This run uses the IHP SG13G2 PDK with a modified .lib file. The gates' delay, capacitance and power values were changed, so the results differ from those of the original IHP SG13G2. The other PDK files (.lef, .gds, wire RC) are unchanged.

### config.mk
export PLATFORM = ihp-sg13g2
export DESIGN_NAME = uart_boot_loader
export DESIGN_NICKNAME = d
export VERILOG_FILES = /design/src/rtl/uart_boot_loader_pkg.sv /design/src/rtl/uart_byte_shifter.sv /design/src/rtl/uart_boot_loader.sv
export SDC_FILE = /design/constraint.sdc
export NUM_CORES = 1
export LEC_CHECK = 0
export ABC_CLOCK_PERIOD_IN_PS = 2700
export BUFFER_PORTS_ARGS = -buffer_cell sg13g2_buf_2
export CORE_MARGIN = 18
export CORE_UTILIZATION = 30
export CTS_CLUSTER_DIAMETER = 120
export DETAILED_ROUTE_END_ITERATION = 10
export HOLD_SLACK_MARGIN = 0.03
export LIB_FILES = /design/modified/sg13g2_stdcell_typ_1p20V_25C.lib
export PLACE_DENSITY = 0.53
export SYNTH_ARGS = -nofsm -noshare
export SYNTH_HDL_FRONTEND = slang
export SYNTH_SLANG_ARGS = --single-unit
### constraint.sdc
create_clock -name clk -period 2.7 [get_ports clk]
set_input_delay 0.54 -clock clk [delete_from_list [all_inputs] [get_ports clk]]
set_output_delay 0.54 -clock clk [all_outputs]
set_load 0.01 [all_outputs]
### src/rtl/uart_boot_loader_pkg.sv
// Shared types and protocol constants for the UART boot loader.
package uart_boot_loader_pkg;

    // Frame decoder states; everything except IDLE counts as busy.
    typedef enum logic [2:0] {
        IDLE,
        ADDR,
        LEN,
        DATA,
        MEMWR,
        CSUM,
        RESP
    } state_e;

    // Default framing bytes (the top module exposes them as parameters).
    localparam logic [7:0] DEF_SYNC     = 8'hA5;
    localparam logic [7:0] DEF_ACK_BYTE = 8'h06;
    localparam logic [7:0] DEF_NAK_BYTE = 8'h15;

endpackage

### src/rtl/uart_byte_shifter.sv
// Little-endian 4-byte field accumulator with byte index and running
// 8-bit checksum, shared by the address, length and data fields.
module uart_byte_shifter (
    input  logic        clk,
    input  logic        rst,        // asynchronous, active-low
    input  logic        clr_idx,    // restart byte index at lane 0
    input  logic        clr_sum,    // restart checksum
    input  logic        push,       // accept din into current lane and sum
    input  logic [7:0]  din,
    output logic [31:0] word_next,  // word including the byte being pushed
    output logic [1:0]  idx,        // lane the next pushed byte lands in
    output logic [7:0]  csum        // sum of all bytes pushed since clr_sum
);

    logic [31:0] word_q;
    logic [1:0]  idx_q, idx_d;
    logic [7:0]  sum_q, sum_d;

    // Each byte lane is replaced only when the current index selects it, so
    // the caller can capture the completed word on the same cycle as the
    // final byte without waiting for the register.
    generate
        for (genvar gi = 0; gi < 4; gi++) begin : g_lane
            assign word_next[gi*8 +: 8] = (push && idx_q == 2'(gi)) ? din
                                                                    : word_q[gi*8 +: 8];
        end
    endgenerate

    // Next index and checksum; clearing the index wins over advancing it.
    always_comb begin
        idx_d = idx_q;
        sum_d = sum_q;
        if (push) begin
            idx_d = idx_q + 2'd1;
            sum_d = sum_q + din;
        end
        if (clr_idx) idx_d = 2'd0;
        if (clr_sum) sum_d = 8'd0;
    end

    // Accumulator state.
    always_ff @(posedge clk or negedge rst) begin
        if (!rst) begin
            word_q <= 32'd0;
            idx_q  <= 2'd0;
            sum_q  <= 8'd0;
        end else begin
            word_q <= word_next;
            idx_q  <= idx_d;
            sum_q  <= sum_d;
        end
    end

    assign idx  = idx_q;
    assign csum = sum_q;

endmodule

### src/rtl/uart_boot_loader.sv
// UART boot loader: decodes SYNC/address/length/data/checksum frames from the
// RX FIFO, writes the words to the memory bus and answers ACK/NAK via TX FIFO.
module uart_boot_loader
    import uart_boot_loader_pkg::*;
#(
    parameter logic [7:0]  SYNC     = DEF_SYNC,
    parameter logic [7:0]  ACK_BYTE = DEF_ACK_BYTE,
    parameter logic [7:0]  NAK_BYTE = DEF_NAK_BYTE,
    parameter logic [23:0] TIMEOUT  = 24'd10000000
) (
    input  logic        clk,
    input  logic        rst,        // asynchronous, active-low
    input  logic        en,
    input  logic [7:0]  rx_data,
    input  logic        rx_empty,
    output logic        rx_read,
    output logic [7:0]  tx_data,
    output logic        tx_write,
    input  logic        tx_full,
    output logic [31:0] mem_addr,
    output logic [31:0] mem_dout,
    output logic        mem_we,
    input  logic        mem_ack,
    output logic        busy,
    output logic        done,
    output logic        error
);

    state_e      state_q, state_d;
    logic [31:0] addr_q, addr_d;
    logic [15:0] len_q, len_d;
    logic [23:0] timer_q, timer_d;
    logic [31:0] dout_q, dout_d;
    logic        mem_we_q, mem_we_d;
    logic        error_q, error_d;
    logic [7:0]  resp_q, resp_d;
    logic        resp_ack_q, resp_ack_d;

    logic        in_field, want_byte, pop;
    logic        sh_push, sh_clr_idx, sh_clr_sum;
    logic [31:0] word_next;
    logic [1:0]  byte_idx;
    logic [7:0]  csum;

    // Pops are combinational so the head byte is consumed in the same cycle
    // it is seen; gating with rst keeps every output quiet while in reset.
    assign in_field  = (state_q == ADDR) || (state_q == LEN) ||
                       (state_q == DATA) || (state_q == CSUM);
    assign want_byte = in_field || (state_q == IDLE && en);
    assign pop       = rst && want_byte && !rx_empty;

    assign rx_read  = pop;
    assign tx_write = (state_q == RESP) && !tx_full;
    assign done     = tx_write && resp_ack_q;
    assign tx_data  = resp_q;
    assign mem_addr = addr_q;
    assign mem_dout = dout_q;
    assign mem_we   = mem_we_q;
    assign busy     = (state_q != IDLE);
    assign error    = error_q;

    uart_byte_shifter u_shifter (
        .clk       (clk),
        .rst       (rst),
        .clr_idx   (sh_clr_idx),
        .clr_sum   (sh_clr_sum),
        .push      (sh_push),
        .din       (rx_data),
        .word_next (word_next),
        .idx       (byte_idx),
        .csum      (csum)
    );

    // Next-state logic: inter-byte timeout first, then per-state decoding.
    always_comb begin
        state_d    = state_q;
        addr_d     = addr_q;
        len_d      = len_q;
        timer_d    = timer_q;
        dout_d     = dout_q;
        mem_we_d   = mem_we_q;
        error_d    = error_q;
        resp_d     = resp_q;
        resp_ack_d = resp_ack_q;
        sh_push    = 1'b0;
        sh_clr_idx = 1'b0;
        sh_clr_sum = 1'b0;

        // The timer only advances while waiting for bytes; it freezes in
        // MEMWR and RESP and is restarted by every pop.
        if (in_field) begin
            if (pop) begin
                timer_d = 24'd0;
            end else if (timer_q == TIMEOUT - 24'd1) begin
                timer_d    = 24'd0;
                state_d    = RESP;
                resp_d     = NAK_BYTE;
                resp_ack_d = 1'b0;
                error_d    = 1'b1;
            end else begin
                timer_d = timer_q + 24'd1;
            end
        end

        case (state_q)
            IDLE: begin
                if (pop && rx_data == SYNC) begin
                    state_d    = ADDR;
                    error_d    = 1'b0;
                    timer_d    = 24'd0;
                    sh_clr_idx = 1'b1;
                    sh_clr_sum = 1'b1;
                end
            end
            ADDR: begin
                if (pop) begin
                    sh_push = 1'b1;
                    if (byte_idx == 2'd3) begin
                        addr_d  = {word_next[31:2], 2'b00};
                        state_d = LEN;
                    end
                end
            end
            LEN: begin
                if (pop) begin
                    sh_push = 1'b1;
                    if (byte_idx == 2'd1) begin
                        sh_clr_idx = 1'b1;
                        len_d      = word_next[15:0];
                        state_d    = (word_next[15:0] == 16'd0) ? CSUM : DATA;
                    end
                end
            end
            DATA: begin
                if (pop) begin
                    sh_push = 1'b1;
                    if (byte_idx == 2'd3) begin
                        dout_d   = word_next;
                        mem_we_d = 1'b1;
                        state_d  = MEMWR;
                    end
                end
            end
            MEMWR: begin
                if (mem_ack) begin
                    mem_we_d = 1'b0;
                    addr_d   = addr_q + 32'd4;
                    len_d    = len_q - 16'd1;
                    state_d  = (len_q == 16'd1) ? CSUM : DATA;
                end
            end
            CSUM: begin
                if (pop) begin
                    state_d = RESP;
                    if (rx_data == csum) begin
                        resp_d     = ACK_BYTE;
                        resp_ack_d = 1'b1;
                    end else begin
                        resp_d     = NAK_BYTE;
                        resp_ack_d = 1'b0;
                        error_d    = 1'b1;
                    end
                end
            end
            RESP: begin
                if (!tx_full) state_d = IDLE;
            end
            default: state_d = IDLE;
        endcase
    end

    // FSM and registered outputs; reset drops mem_we immediately.
    always_ff @(posedge clk or negedge rst) begin
        if (!rst) begin
            state_q    <= IDLE;
            addr_q     <= 32'd0;
            len_q      <= 16'd0;
            timer_q    <= 24'd0;
            dout_q     <= 32'd0;
            mem_we_q   <= 1'b0;
            error_q    <= 1'b0;
            resp_q     <= 8'd0;
            resp_ack_q <= 1'b0;
        end else begin
            state_q    <= state_d;
            addr_q     <= addr_d;
            len_q      <= len_d;
            timer_q    <= timer_d;
            dout_q     <= dout_d;
            mem_we_q   <= mem_we_d;
            error_q    <= error_d;
            resp_q     <= resp_d;
            resp_ack_q <= resp_ack_d;
        end
    end

endmodule

### ihp-sg13g2_excerpts/config.mk
# Some lines of ihp-sg13g2/config.mk
# The design's config.mk overrides what is set with ?=.
export DONT_USE_CELLS += \
sg13g2_lgcp_1 \
sg13g2_sighold \
sg13g2_slgcp_1 \
sg13g2_dfrbp_2
export MIN_ROUTING_LAYER    ?= Metal2
export MAX_ROUTING_LAYER    ?= Metal5
### ihp-sg13g2_excerpts/tech.lef
# Some lines of ihp-sg13g2/lef/sg13g2_tech.lef
LAYER Metal2
  TYPE ROUTING ;
  DIRECTION VERTICAL ;
  PITCH 0.48 ;
  WIDTH 0.20 ;
END Metal2
LAYER Metal3
  TYPE ROUTING ;
  DIRECTION HORIZONTAL ;
  PITCH 0.42 ;
  WIDTH 0.20 ;
END Metal3
LAYER Metal4
  TYPE ROUTING ;
  DIRECTION VERTICAL ;
  PITCH 0.48 ;
  WIDTH 0.20 ;
END Metal4
LAYER Metal5
  TYPE ROUTING ;
  DIRECTION HORIZONTAL ;
  PITCH 0.42 ;
  WIDTH 0.20 ;
END Metal5
# Some lines of ihp-sg13g2/lef/sg13g2_stdcell.lef
SITE CoreSite
  CLASS CORE ;
  SIZE 0.48 BY 3.78 ;
END CoreSite
### ihp-sg13g2_excerpts/setRC.tcl
# Some lines of ihp-sg13g2/setRC.tcl
# kohm/um and pF/um, for estimates until the routed wires are extracted.
set_layer_rc -layer Metal2 -resistance 2.53519E-03 -capacitance 1.69121E-04
set_layer_rc -layer Metal3 -resistance 1.54329E-03 -capacitance 1.82832E-04
set_layer_rc -layer Metal4 -resistance 6.31424E-04 -capacitance 1.66454E-04
set_layer_rc -layer Metal5 -resistance 6.84051E-04 -capacitance 8.57431E-05
set_wire_rc -signal -resistance 2.07259E-03 -capacitance 1.73072E-04
set_wire_rc -clock -resistance 2.48603E-03 -capacitance 1.44812E-04
### ihp-sg13g2_excerpts/modified/cells.lib
/* modified .lib: these are not the original PDK's values */
/* An excerpt, not the whole library; the values are the modified ones that the flow read. It holds,
   for a selection of cell families, the type with the most instances after synthesis (run 1). It
   also covers part of the worst setup path after layout (run 1). Some of that path's arcs have
   their delay table, with only the index points near the path's slews and loads. The other tables
   are samples, cut to their first index points. Everything else is left out. */
/* /design/modified/sg13g2_stdcell_typ_1p20V_25C.lib (modified) */
library (sg13g2_stdcell_typ_1p20V_25C) {
  delay_model : table_lookup;
  capacitive_load_unit (1,pf);
  leakage_power_unit : "1pW";
  time_unit : "1ns";
  voltage_unit : "1V";
  nom_voltage : 1.2;
  power_lut_template (POWER_7x7ds1) {
    variable_1 : input_transition_time;
    variable_2 : total_output_net_capacitance;
  }
  lu_table_template (TIMING_DELAY_7x7ds1) {
    variable_1 : input_net_transition;
    variable_2 : total_output_net_capacitance;
  }
  power_lut_template (passive_POWER_7x1ds1) {
    variable_1 : input_transition_time;
  }
  cell (sg13g2_a21oi_1) {
    area : 9.072;
    cell_leakage_power : 42.3565;
    pin (Y) {
      direction : "output";
      function : "!((A1*A2)+B1)";
      timing () {
        related_pin : "A1";
        timing_sense : negative_unate;
        timing_type : combinational;
        cell_rise (TIMING_DELAY_7x7ds1) {
          index_1 ("0.0186, 0.0966");
          index_2 ("0.001, 0.0234");
          values ( \
            "0.0487866, 0.185851", \
            "0.0755537, 0.219608" \
          );
        }
      }
    }
    pin (A1) {
      direction : "input";
      capacitance : 0.00434004;
      rise_capacitance : 0.00429972;
      fall_capacitance : 0.00438036;
    }
    pin (A2) {
      direction : "input";
      capacitance : 0.00439127;
      rise_capacitance : 0.00445798;
      fall_capacitance : 0.00432455;
    }
    pin (B1) {
      direction : "input";
      capacitance : 0.00414474;
      rise_capacitance : 0.00424627;
      fall_capacitance : 0.00404322;
    }
  }
  cell (sg13g2_and2_1) {
    area : 9.072;
    cell_leakage_power : 55.044;
    pin (X) {
      direction : "output";
      function : "(A*B)";
      timing () {
        related_pin : "A";
        timing_sense : positive_unate;
        timing_type : combinational;
        cell_rise (TIMING_DELAY_7x7ds1) {
          index_1 ("0.0186, 0.0966");
          index_2 ("0.001, 0.0234, 0.039");
          values ( \
            "0.0603307, 0.122925, 0.162694", \
            "0.0896234, 0.153103, 0.192804" \
          );
        }
      }
    }
    pin (A) {
      direction : "input";
      capacitance : 0.00261884;
      rise_capacitance : 0.0026207;
      fall_capacitance : 0.00261696;
    }
    pin (B) {
      direction : "input";
      capacitance : 0.0026122;
      rise_capacitance : 0.00266718;
      fall_capacitance : 0.00255722;
    }
  }
  cell (sg13g2_buf_1) {
    area : 7.2576;
    cell_leakage_power : 38.6109;
    pin (X) {
      direction : "output";
      function : "A";
      timing () {
        related_pin : "A";
        timing_sense : positive_unate;
        timing_type : combinational;
        cell_rise (TIMING_DELAY_7x7ds1) {
          index_1 ("0.0186, 0.0966, 0.174");
          index_2 ("0.001, 0.0234, 0.039");
          values ( \
            "0.0661022, 0.153369, 0.211325", \
            "0.110356, 0.198473, 0.256524", \
            "0.138038, 0.227136, 0.285076" \
          );
        }
      }
    }
    pin (A) {
      direction : "input";
      capacitance : 0.00296504;
      rise_capacitance : 0.00300348;
      fall_capacitance : 0.00292661;
    }
  }
  cell (sg13g2_buf_2) {
    area : 9.072;
    pin (X) {
      direction : "output";
      function : "A";
      timing () {
        related_pin : "A";
        timing_sense : positive_unate;
        timing_type : combinational;
        cell_rise (TIMING_DELAY_7x7ds1) {
          index_1 ("0.0966, 0.174, 0.3294");
          index_2 ("0.001, 0.0468, 0.078");
          values ( \
            "0.124366, 0.219082, 0.277225", \
            "0.156585, 0.253271, 0.311503", \
            "0.203213, 0.305524, 0.362808" \
          );
        }
      }
    }
    pin (A) {
      direction : "input";
      capacitance : 0.00343123;
      rise_capacitance : 0.00348853;
      fall_capacitance : 0.00337393;
    }
  }
  cell (sg13g2_dfrbpq_1) {
    area : 48.9888;
    cell_leakage_power : 316.52;
    pin (Q) {
      direction : "output";
      function : "IQ";
      timing () {
        related_pin : "CLK";
        timing_sense : non_unate;
        timing_type : rising_edge;
        cell_rise (TIMING_DELAY_7x7ds1) {
          index_1 ("0.0186, 0.0966");
          index_2 ("0.0234, 0.039, 0.0648");
          values ( \
            "0.268083, 0.320495, 0.407458", \
            "0.314239, 0.366792, 0.453322" \
          );
        }
      }
    }
    pin (CLK) {
      direction : "input";
      capacitance : 0.00296356;
      rise_capacitance : 0.0031772;
      fall_capacitance : 0.0027143;
      internal_power () {
        rise_power (passive_POWER_7x1ds1) {
          index_1 ("0.0186, 0.0966");
          values ( \
            "0.00839557, 0.00810198" \
          );
        }
      }
    }
    pin (D) {
      direction : "input";
      capacitance : 0.00151899;
      rise_capacitance : 0.0015082;
      fall_capacitance : 0.0015298;
    }
    pin (RESET_B) {
      direction : "input";
      capacitance : 0.00544273;
      rise_capacitance : 0.00545335;
      fall_capacitance : 0.00543387;
    }
    ff (IQ,IQN) {
      clear : "RESET_B'";
      clocked_on : "CLK";
      next_state : "D";
    }
  }
  cell (sg13g2_inv_1) {
    area : 5.4432;
    cell_leakage_power : 33.3917;
    pin (Y) {
      direction : "output";
      function : "!(A)";
      timing () {
        related_pin : "A";
        timing_sense : negative_unate;
        timing_type : combinational;
        cell_rise (TIMING_DELAY_7x7ds1) {
          index_1 ("0.0186, 0.0966, 0.174");
          index_2 ("0.001, 0.0234, 0.039");
          values ( \
            "0.0265285, 0.109517, 0.165297", \
            "0.0513851, 0.164319, 0.222321", \
            "0.0638025, 0.207729, 0.272496" \
          );
        }
      }
    }
    pin (A) {
      direction : "input";
      capacitance : 0.00364166;
      rise_capacitance : 0.00370738;
      fall_capacitance : 0.00357595;
    }
  }
  cell (sg13g2_mux2_1) {
    area : 18.144;
    cell_leakage_power : 137.95;
    pin (X) {
      direction : "output";
      function : "(!S*A0)+(S*A1)";
      timing () {
        related_pin : "A0";
        timing_sense : positive_unate;
        timing_type : combinational;
        cell_rise (TIMING_DELAY_7x7ds1) {
          index_1 ("0.0186, 0.0966");
          index_2 ("0.001, 0.0234, 0.039");
          values ( \
            "0.074652, 0.141382, 0.183326", \
            "0.108209, 0.175254, 0.217289" \
          );
        }
      }
      internal_power () {
        related_pin : "S";
        rise_power (POWER_7x7ds1) {
          index_1 ("0.0186, 0.0966");
          index_2 ("0.001, 0.0234");
          values ( \
            "0.0102568, 0.0106868", \
            "0.0101535, 0.0105618" \
          );
        }
      }
    }
    pin (A0) {
      direction : "input";
      capacitance : 0.00278055;
      rise_capacitance : 0.00282301;
      fall_capacitance : 0.00273808;
    }
    pin (A1) {
      direction : "input";
      capacitance : 0.00288461;
      rise_capacitance : 0.0029269;
      fall_capacitance : 0.00284232;
    }
    pin (S) {
      direction : "input";
      capacitance : 0.00505031;
      rise_capacitance : 0.00509659;
      fall_capacitance : 0.00500403;
    }
  }
  cell (sg13g2_nand2_1) {
    area : 7.2576;
    cell_leakage_power : 50.3723;
    pin (Y) {
      direction : "output";
      function : "!(A*B)";
      timing () {
        related_pin : "B";
        timing_sense : negative_unate;
        timing_type : combinational;
        cell_fall (TIMING_DELAY_7x7ds1) {
          index_1 ("0.0966, 0.174");
          index_2 ("0.0234, 0.039");
          values ( \
            "0.145253, 0.201985", \
            "0.172796, 0.232322" \
          );
        }
      }
    }
    pin (A) {
      direction : "input";
      capacitance : 0.00398258;
      rise_capacitance : 0.00404014;
      fall_capacitance : 0.00392502;
    }
    pin (B) {
      direction : "input";
      capacitance : 0.00410981;
      rise_capacitance : 0.00427252;
      fall_capacitance : 0.00394708;
    }
  }
  cell (sg13g2_nor2_1) {
    area : 7.2576;
    cell_leakage_power : 54.7295;
    pin (Y) {
      direction : "output";
      function : "!(A+B)";
      timing () {
        related_pin : "B";
        timing_sense : negative_unate;
        timing_type : combinational;
        cell_fall (TIMING_DELAY_7x7ds1) {
          index_1 ("0.0966, 0.174");
          index_2 ("0.001, 0.0234");
          values ( \
            "0.0444924, 0.123374", \
            "0.0561799, 0.158782" \
          );
        }
      }
    }
    pin (A) {
      direction : "input";
      capacitance : 0.00361841;
      rise_capacitance : 0.00358449;
      fall_capacitance : 0.00365232;
    }
    pin (B) {
      direction : "input";
      capacitance : 0.00347368;
      rise_capacitance : 0.0035614;
      fall_capacitance : 0.00338595;
    }
  }
  cell (sg13g2_o21ai_1) {
    area : 9.072;
    cell_leakage_power : 98.7792;
    pin (Y) {
      direction : "output";
      function : "!((A1+A2)*B1)";
      timing () {
        related_pin : "A2";
        timing_sense : negative_unate;
        timing_type : combinational;
        cell_rise (TIMING_DELAY_7x7ds1) {
          index_1 ("0.0186, 0.0966, 0.174");
          index_2 ("0.001, 0.0234");
          values ( \
            "0.0526354, 0.194728", \
            "0.0791077, 0.226793", \
            "0.0976878, 0.258116" \
          );
        }
      }
      internal_power () {
        related_pin : "B1";
        rise_power (POWER_7x7ds1) {
          index_1 ("0.0186, 0.0966");
          index_2 ("0.001, 0.0234, 0.039");
          values ( \
            "0.00207137, 0.00269951, 0.00269018", \
            "0.00188378, 0.00241082, 0.00245849" \
          );
        }
      }
    }
    pin (A1) {
      direction : "input";
      capacitance : 0.00340527;
      rise_capacitance : 0.00349882;
      fall_capacitance : 0.00331171;
    }
    pin (A2) {
      direction : "input";
      capacitance : 0.00337401;
      rise_capacitance : 0.00356282;
      fall_capacitance : 0.0031852;
    }
    pin (B1) {
      direction : "input";
      capacitance : 0.00324173;
      rise_capacitance : 0.00333262;
      fall_capacitance : 0.00315084;
    }
  }
  cell (sg13g2_or2_1) {
    area : 9.072;
    cell_leakage_power : 63.1923;
    pin (X) {
      direction : "output";
      function : "(A+B)";
      timing () {
        related_pin : "A";
        timing_sense : positive_unate;
        timing_type : combinational;
        cell_rise (TIMING_DELAY_7x7ds1) {
          index_1 ("0.0186, 0.0966");
          index_2 ("0.001, 0.0234, 0.039");
          values ( \
            "0.0715857, 0.155373, 0.210533", \
            "0.118784, 0.203236, 0.258463" \
          );
        }
      }
    }
    pin (A) {
      direction : "input";
      capacitance : 0.00318469;
      rise_capacitance : 0.0031725;
      fall_capacitance : 0.00319687;
    }
    pin (B) {
      direction : "input";
      capacitance : 0.00296328;
      rise_capacitance : 0.00303016;
      fall_capacitance : 0.0028964;
    }
  }
  cell (sg13g2_tielo) {
    area : 7.2576;
    cell_leakage_power : 26.0316;
    pin (L_LO) {
      direction : "output";
      function : "0";
    }
  }
  cell (sg13g2_xor2_1) {
    area : 14.5152;
    cell_leakage_power : 77.6231;
    pin (X) {
      direction : "output";
      function : "(A^B)";
      timing () {
        related_pin : "A";
        timing_sense : non_unate;
        timing_type : combinational;
        cell_rise (TIMING_DELAY_7x7ds1) {
          index_1 ("0.0186, 0.0966");
          index_2 ("0.001, 0.0234, 0.039");
          values ( \
            "0.060488, 0.196387, 0.289464", \
            "0.0899598, 0.23048, 0.32386" \
          );
        }
      }
    }
    pin (A) {
      direction : "input";
      capacitance : 0.00574527;
      rise_capacitance : 0.00581365;
      fall_capacitance : 0.00567688;
    }
    pin (B) {
      direction : "input";
      capacitance : 0.00513561;
      rise_capacitance : 0.00521677;
      fall_capacitance : 0.00505445;
    }
  }
}
(results with the modified .lib)
The excerpt's cells in the synthesized netlist (run 1)
{"cell_type": "dfrbpq_1", "n": 158, "total_area_um2": 7740.2}
{"cell_type": "o21ai_1", "n": 115, "total_area_um2": 1043.3}
{"cell_type": "a21oi_1", "n": 62, "total_area_um2": 562.5}
{"cell_type": "nor2_1", "n": 62, "total_area_um2": 450.0}
{"cell_type": "mux2_1", "n": 60, "total_area_um2": 1088.6}
{"cell_type": "nand2_1", "n": 55, "total_area_um2": 399.2}
{"cell_type": "buf_1", "n": 49, "total_area_um2": 355.6}
{"cell_type": "inv_1", "n": 44, "total_area_um2": 239.5}
{"cell_type": "buf_2", "n": 20, "total_area_um2": 181.4}
{"cell_type": "and2_1", "n": 19, "total_area_um2": 172.4}
{"cell_type": "xor2_1", "n": 16, "total_area_um2": 232.2}
{"cell_type": "or2_1", "n": 14, "total_area_um2": 127.0}
{"cell_type": "tielo", "n": 1, "total_area_um2": 7.3}
{"cell_type": "other types (20)", "n": 230, "total_area_um2": 2640.7}
{"cell_type": "all cells", "n": 905, "total_area_um2": 15239.9}

Slew, load and delay along the final worst setup path (run 1)
Loads are pin plus wire capacitance. Wire resistance can move a delay away from a plain table lookup.
{"block": "layout_launch", "path_kind": "reg2out", "launch_clk_at_ns": 0.5638}
{"cell_type": "dfrbpq_1", "pins": "CLK to Q", "edges": "rise to rise", "input_wire_delay_ns": 0.0000, "in_slew_ns": 0.0339, "load_pF": 0.0415, "cell_delay_ns": 0.3376, "out_arrival_ns": 0.9014}
{"cell_type": "buf_2", "pins": "A to X", "edges": "rise to rise", "input_wire_delay_ns": 0.0005, "in_slew_ns": 0.2094, "load_pF": 0.0362, "cell_delay_ns": 0.2424, "out_arrival_ns": 1.1443}
{"cell_type": "nor2_1", "pins": "B to Y", "edges": "rise to fall", "input_wire_delay_ns": 0.0002, "in_slew_ns": 0.1146, "load_pF": 0.0042, "cell_delay_ns": 0.0594, "out_arrival_ns": 1.2039}
{"cell_type": "o21ai_1", "pins": "A2 to Y", "edges": "fall to rise", "input_wire_delay_ns": 0.0000, "in_slew_ns": 0.0388, "load_pF": 0.0141, "cell_delay_ns": 0.1432, "out_arrival_ns": 1.3471}
{"cell_type": "nand2_1", "pins": "B to Y", "edges": "rise to fall", "input_wire_delay_ns": 0.0002, "in_slew_ns": 0.1610, "load_pF": 0.0318, "cell_delay_ns": 0.1997, "out_arrival_ns": 1.5470}
{"cell_type": "inv_1", "pins": "A to Y", "edges": "fall to rise", "input_wire_delay_ns": 0.0002, "in_slew_ns": 0.1720, "load_pF": 0.0092, "cell_delay_ns": 0.1156, "out_arrival_ns": 1.6628}
{"cell_type": "buf_1", "pins": "A to X", "edges": "rise to rise", "input_wire_delay_ns": 0.0001, "in_slew_ns": 0.0912, "load_pF": 0.0224, "cell_delay_ns": 0.1912, "out_arrival_ns": 1.8541}
{"cell_type": "buf_2", "pins": "A to X", "edges": "rise to rise", "input_wire_delay_ns": 0.0001, "in_slew_ns": 0.1313, "load_pF": 0.0244, "cell_delay_ns": 0.1873, "out_arrival_ns": 2.0414}
{"block": "layout_path_end", "arrival_ns": 2.0425, "required_time_ns": 2.1600, "setup_slack_ns": 0.1175}

(results with the modified .lib)
==> results.ini, run 1 <==
[outcome]
outcome = complete, but fails checks
violations = max-fanout violations

[detailed_routing]
wirelength_metal2_um = 18100
dr.first_iter.drc_count = 330
wl_metal4_um = 544
drt_wl_total_um = 35400
drc = 0
route.detailed.vias_per_inst = 6.59
ant_nets = 0
drt_pass1_iterations = 5
wl_metal3_um = 16700
route.vias.total = 7105
post_drt_wl_per_cell_um = 32.8

[cts]
tritoncts_clock_tree = built
cts_max_path_buffers = 3
worst_skew_pair.late_latency_ns = 0.60
cts_hold_buf = 0
clock_sinks = 158
clk_pin_slew_worst_paths_ns = 0.03
maximum_level_of_the_cts_h_tree = 5
post-cts-setup-buffers = 0
cts_bufs_inserted = 49
root_buffer = buf_8

[timing]
slew-limit-headroom_pct = 83.9
clock.fmax_ghz = 0.387
finalSetupTns_ns = 0
final_period_minus_worst_setup_slack_ns = 2.58
final_critical_path_setup_slack_ns = 0.118
unrepaired_setup_endpoints_after_global_routing = no
number_of_max_fanout_violations_in_the_final_report = 1
tightestPinTransition_ns = 0.405
finalCritPeriodShare_pct = 95.6
setup-violations-final = 0
fin_skew_ns = 0.0378
drv_slew = 0
report.final.hold_viol_count = 0

[power]
power-per-cell-area_nw_per_um2 = 459
peakVddDrop_v = 0.00717
leakage_nw = 974

[synthesis]
synth-seq-cells = 158
synthesis.yosys.warnings = 1
syn_area_per_cell_um2 = 16.8
post_synthesis_mux_area_share_pct = 7.14
synth-simple-area-share_pct = 18.3
post_synthesis_share_of_cell_area_spent_on_xor_and_xnor_gates_pct = 2.57
synth-compound-area-share_pct = 15.3
synth_sequential_area_ratio_pct = 50.8
postSynthCellCount = 905
post_synthesis_cell_area_um2 = 15200
netlist-cell-type-count = 33
synth_comb_area_leader = simple AND/OR/NAND/NOR gates

[floorplanning]
tap_cells = 0
die_width_um = 261
rows = 59
fp.dieArea_um2 = 68300
initial_utilization_pct = 30.4
fp.coreArea_um2 = 50200
die_y_um = 261
pin_count = 92

[layout]
finish.cell_count_without_fillers = 1078
post_route_cells_drive_above_1_share_pct = 14.5
mostFrequentLayoutCell = dfrbpq_1
nNetsFinal = 1092
syn2layout_area_growth_pct = 16.6
fillers = 3190
final_cell_mix = 158 x dfrbpq_1, 115 x o21ai_1, 97 x buf_2
antennaDiodeCount = 0

[setup_path]
crit_path_start_kind = register
critPathRequiredTime_ns = 2.16
critical_path_start_end_classification = register to primary output
timing.reg2reg.setup_slack_ns = 0.48
critPathMaxFanout = 7
worstPathArrival_ns = 2.04
endpoint_kind = primary output

[placed_design]
placed_cells_incl_taps = 1027
dp_hpwl_um = 26900
place_ws_ns = 0.159
place_congestion = 0.490
port_buffers = 89

[global_routing]
grt_pass1_wl_um = 54100
gr-total-overflow = 0
vias_in_the_first_global_route = 7522
grt_start_max_net_pins = 17
grt_antenna_before_repair = 0
grt_usage_pct = 6.83

[flow_run]
cap_violations = 0

[hold_path]
hp-class = primary input to async pin

-- area by class of cell --
type,count,area [µm²],area share [%]
clock buffers,51,1520,8.55
inverters,44,240,1.35
multi-input cells,627,6600,37.2
flip-flops and latches,158,7740,43.6
tie cells,2,14.5,0.0817
repair buffers,196,1650,9.30
-- final timing paths --
kind | endpoint | startpoint | cells past startpoint
worst max-delay path | rx_read | state_q[1]$_DFF_PN0_ | 7
worst min-delay path | mem_dout[13]$_DFFE_PN0P_ | rst | 1
worst max register to register | state_q[1]$_DFF_PN0_ | state_q[1]$_DFF_PN0_ | 10
worst min register to register | tx_data[5]$_DFF_PN0_ | tx_data[5]$_DFF_PN0_ | 1
max in group asynchronous | mem_dout[14]$_DFFE_PN0P_ | rst | 6
min in group clk | tx_data[5]$_DFF_PN0_ | tx_data[5]$_DFF_PN0_ | 1
-- Yosys cell counts --
cell	instances	area, µm²
and4_1	8	116
tielo	1	7.26
nor4_1	13	142
a21oi_1	62	562
nor3_1	26	236
inv_1	44	240
dfrbpq_1	158	7740
nor2_1	62	450
buf_8	3	70.8
or4_1	2	29.0
or2_1	14	127
nand2b_1	14	127
and2_1	19	172
a22oi_1	27	293
buf_4	3	43.5
or3_1	11	140
nor4_2	2	43.5
nor2b_1	6	54.4
o21ai_1	115	1040
and3_1	9	114
nand3b_1	4	50.8
buf_2	20	181
and3_2	1	12.7
nand2_1	55	399
a221oi_1	8	116
mux2_1	60	1090
a21o_1	25	318
nand4_1	24	261
nand3_1	31	281
xnor2_1	11	160
buf_1	49	356
nor3_2	2	32.7
xor2_1	16	232
-- critical path, cell delays in order, from the launching register on --
cell,delay (ns)
dfrbpq_1,0.34
buf_2,0.24
nor2_1,0.06
o21ai_1,0.14
nand2_1,0.20
inv_1,0.12
buf_1,0.19
buf_2,0.19
-- through the flow --
| step | utilization, % | hold slack, ns | cell area [µm²] | power, mW |
|---|---|---|---|---|
| after CTS | 35.4 | 0.262 | 17800 | 8.20 |
| after global routing | 35.4 | 0.207 | 17800 | 8.56 |
| after detailed placement | 32.4 | 0.309 | 16200 | 5.37 |
| after floorplan | - | 0.309 | 15200 | 4.71 |
| final | 35.4 | 0.281 | 17800 | 8.16 |
| after global placement | 32.4 | 0.306 | 16200 | 5.35 |
-- timing repair --
item                       4_1_cts  5_1_grt
hold endpoints to repair         0        0
setup endpoints to repair        0        3
gates resized for setup          0        1
-- sequential cells by signal, summed over array words and instances (netlist names) --
signal / flops
state_q: 3
resp_ack_q: 1
u_shifter.word_q: 32
mem_we: 1
mem_dout: 32
tx_data: 8
len_q: 16
u_shifter.idx: 2
mem_addr: 30
error: 1
u_shifter.csum: 8
timer_q: 24
-- power breakdown --
part / switching (mW) / internal [mW]
sequential: 0.408 / 3.07
combinational: 1.13 / 0.727
clock: 0.926 / 1.90
-- layer usage --
| metal | track usage, % | share of wire (%) | vias up |
|---|---|---|---|
| Metal1 | - | - | 3663 |
| Metal5 | 0 | 0.11 | - |
| Metal2 | 15.8 | 51 | 3336 |
| Metal3 | 11.8 | 47 | 104 |
| Metal4 | 0.0695 | 1.5 | 2 |
-- kinds of logic after synthesis --
logic type | Yosys count
other cells | 1
flops | 158
buf+inv | 119
mux | 60
xor+xnor | 27
simple gates | 303
compound gates | 237
Power figures use the tool's default switching activity.
==> inputs of run 2 (changes only) <==
--- a/config.mk
+++ b/config.mk
@@ -6,14 +6,15 @@
 export NUM_CORES = 1
 export LEC_CHECK = 0
 export ABC_CLOCK_PERIOD_IN_PS = 2700
-export BUFFER_PORTS_ARGS = -buffer_cell sg13g2_buf_2
+export CORE_ASPECT_RATIO = 0.7
 export CORE_MARGIN = 18
 export CORE_UTILIZATION = 30
 export CTS_CLUSTER_DIAMETER = 120
 export DETAILED_ROUTE_END_ITERATION = 10
+export DONT_BUFFER_PORTS = 1
 export HOLD_SLACK_MARGIN = 0.03
 export LIB_FILES = /design/modified/sg13g2_stdcell_typ_1p20V_25C.lib
-export PLACE_DENSITY = 0.53
+export PLACE_DENSITY = 0.51
 export SYNTH_ARGS = -nofsm -noshare
 export SYNTH_HDL_FRONTEND = slang
 export SYNTH_SLANG_ARGS = --single-unit
(results with the modified .lib)
==> run 2 against run 1 <==
Net effect: the flow still finishes with violations (max-fanout violations); sequential power up 2%; non-clock buffer count down 109; die area up 0.38%; first-iteration DRC count down 24%; critical endpoint is now tx_write; largest cell class unchanged; largest power group unchanged.
==> results.ini, run 2 (same netlist as run 1, synthesis figures left out) <==
[timing]
setup-violations-final = 0
slew-limit-headroom_pct = 82.8
final_period_minus_worst_setup_slack_ns = 2.47
unrepaired_setup_endpoints_after_global_routing = no
clock.fmax_ghz = 0.406
number_of_max_fanout_violations_in_the_final_report = 1
report.final.hold_viol_count = 0
fin_skew_ns = 0.0111
drv_slew = 0
tightestPinTransition_ns = 0.432
finalSetupTns_ns = 0
timing.hold.ws_ns = 0.0627
finalCritPeriodShare_pct = 91.3

[floorplanning]
rows = 49
initial_utilization_pct = 30.6
pin_count = 92
die_y_um = 225
tap_cells = 0
fp.coreArea_um2 = 49800
fp.dieArea_um2 = 68600
die_width_um = 305

[power]
internal_power_mw = 5.58
combPwrFrac_pct = 19.8
power.switching_mw = 2.35
pwr-share-clk_pct = 35.5
power_frac_seq_pct = 44.7
leakage_nw = 984
power-per-cell-area_nw_per_um2 = 471
peakVddDrop_v = 0.00672
p_sw_share_pct = 29.6

[layout]
post_route_cells_drive_above_1_share_pct = 7.43
antennaDiodeCount = 0
final_area_um2 = 16800
mostFrequentLayoutCell = dfrbpq_1
syn2layout_area_growth_pct = 10.5
nNetsFinal = 983
final_cell_mix = 158 x dfrbpq_1, 115 x o21ai_1, 71 x buf_1

[hold_path]
hp-class = primary input to register

[outcome]
violations = max-fanout violations
outcome = complete, but fails checks

[setup_path]
cp.buffers_inverters = 4
critical-path-max-stage-delay_ns = 0.32
worstSetupEndpoint = tx_write
critPathRequiredTime_ns = 2.16
path_cells = buf_2 -> inv_1 -> nor4_1 -> buf_1 -> buf_1
cp_num_cells = 5
crit_path_start_kind = register
critical_path_start_end_classification = register to primary output
path_common_cell = buf_1
endpoint_kind = primary output
startpoint_of_the_worst_slack_reg_to_reg_timing_path = state_q[1]$_DFF_PN0_
timing.reg2reg.setup_slack_ns = 0.37
critPathMaxFanout = 8
critical_path.top_delay_family = buffers and inverters
timing.rr.end = mem_addr[12]$_DFFE_PN0P_
setup.worst_path.start = state_q[1]$_DFF_PN0_
ff2ff_path_depth = 11
worstPathArrival_ns = 1.93
worst_path_max_delay_cell = dfrbpq_1

[cts]
cts_hold_buf = 0
cts.repair.resized = 0
root_buffer = buf_8
worst_skew_pair.late_latency_ns = 0.59
clk_pin_slew_worst_paths_ns = 0.04
tritoncts_clock_tree = built
clock_sinks = 158
post-cts-setup-buffers = 0
cts_bufs_inserted = 49
cts_max_path_buffers = 3
maximum_level_of_the_cts_h_tree = 5

[placed_design]
dp_hpwl_um = 24800
place_congestion = 0.463
port_buffers = 0
detailed_place.area_um2 = 15300

[global_routing]
grt_usage_pct = 6.56
grt_pass1_wl_um = 51600
gr-total-overflow = 0
grt_start_max_net_pins = 161
grt_antenna_before_repair = 0
vias_in_the_first_global_route = 7166

[detailed_routing]
wl_metal4_um = 707
drc = 0
post_drt_wl_per_cell_um = 35.1
route.vias.total = 6749
ant_nets = 0
wl_metal3_um = 17700
wirelength_metal2_um = 15600
dr.first_iter.drc_count = 251
route.detailed.vias_per_inst = 6.96
drt_wl_total_um = 34000
drt_pass1_iterations = 4

[flow_run]
cap_violations = 0

[run 2: cell types whose count changed in the layout (fill, tap and decap cells not counted)]
cell   previous run  this run
buf_2            97        13
buf_8            35        36
buf_1            96        71
buf_4             3         2
[run 2: worst min path at each step]
stage | cells past startpoint | endpoint | slack (ns) | start
after floorplan | 2 | len_q[11]$_DFFE_PN0P_ | 0.31 | len_q[11]$_DFFE_PN0P_
after global placement | 2 | u_shifter.csum[5]$_DFFE_PN0P_ | 0.32 | u_shifter.csum[5]$_DFFE_PN0P_
after detailed placement | 1 | u_shifter.csum[2]$_DFFE_PN0P_ | 0.33 | u_shifter.csum[2]$_DFFE_PN0P_
after CTS | 2 | u_shifter.csum[0]$_DFFE_PN0P_ | 0.04 | rx_data[0]
after global routing | 2 | u_shifter.csum[0]$_DFFE_PN0P_ | 0.05 | rx_data[0]
final | 2 | u_shifter.csum[0]$_DFFE_PN0P_ | 0.06 | rx_data[0]
[run 2: layer usage]
metal	track usage [%]	part of all wire (%)	vias to the layer above
Metal1	-	-	3432
Metal2	13.9	46	3222
Metal3	12.3	52	95
Metal4	0.124	2.1	0
Metal5	0	0	-
[run 2: through the flow]
step	total power, mW	instances	util (%)	setup slack [ns]
3_5_place_dp	5.16	918	30.8	0.131
5_1_grt	8.35	969	33.8	0.0578
2_1_floorplan	4.71	906	-	0.482
3_3_place_gp	5.16	917	30.7	0.204
4_1_cts	7.99	969	33.8	0.0708
6_report	7.93	969	33.8	0.234
[run 2: layout make-up]
class | count | area (µm²)
Timing Repair Buffer | 87 | 719
Fill cell | 3202 | 33000
Sequential cell | 158 | 7740
Multi-Input combinational cell | 627 | 6600
Tie cell | 2 | 14.5
Clock buffer | 51 | 1520
Inverter | 44 | 240
[run 2: worst reg2reg max path, stage delays in order, from the launching register on]
cell and delay, ns:
dfrbpq_1 0.32, buf_2 0.24, nor2_1 0.07, o21ai_1 0.12
nand4_1 0.15, nand2b_1 0.14, a21oi_1 0.25, buf_2 0.28
buf_8 0.15, buf_1 0.24, buf_1 0.18, a21oi_1 0.06
[run 2: power groups by stage]
stage / sequential [mW] / combinational (mW) / clock [mW]
6_report: 3.55 / 1.57 / 2.81
5_1_grt: 3.63 / 1.76 / 2.96
4_1_cts: 3.56 / 1.59 / 2.84
3_5_place_dp: 3.59 / 1.58 / 0
3_3_place_gp: 3.59 / 1.57 / 0
2_1_floorplan: 3.41 / 1.30 / 0
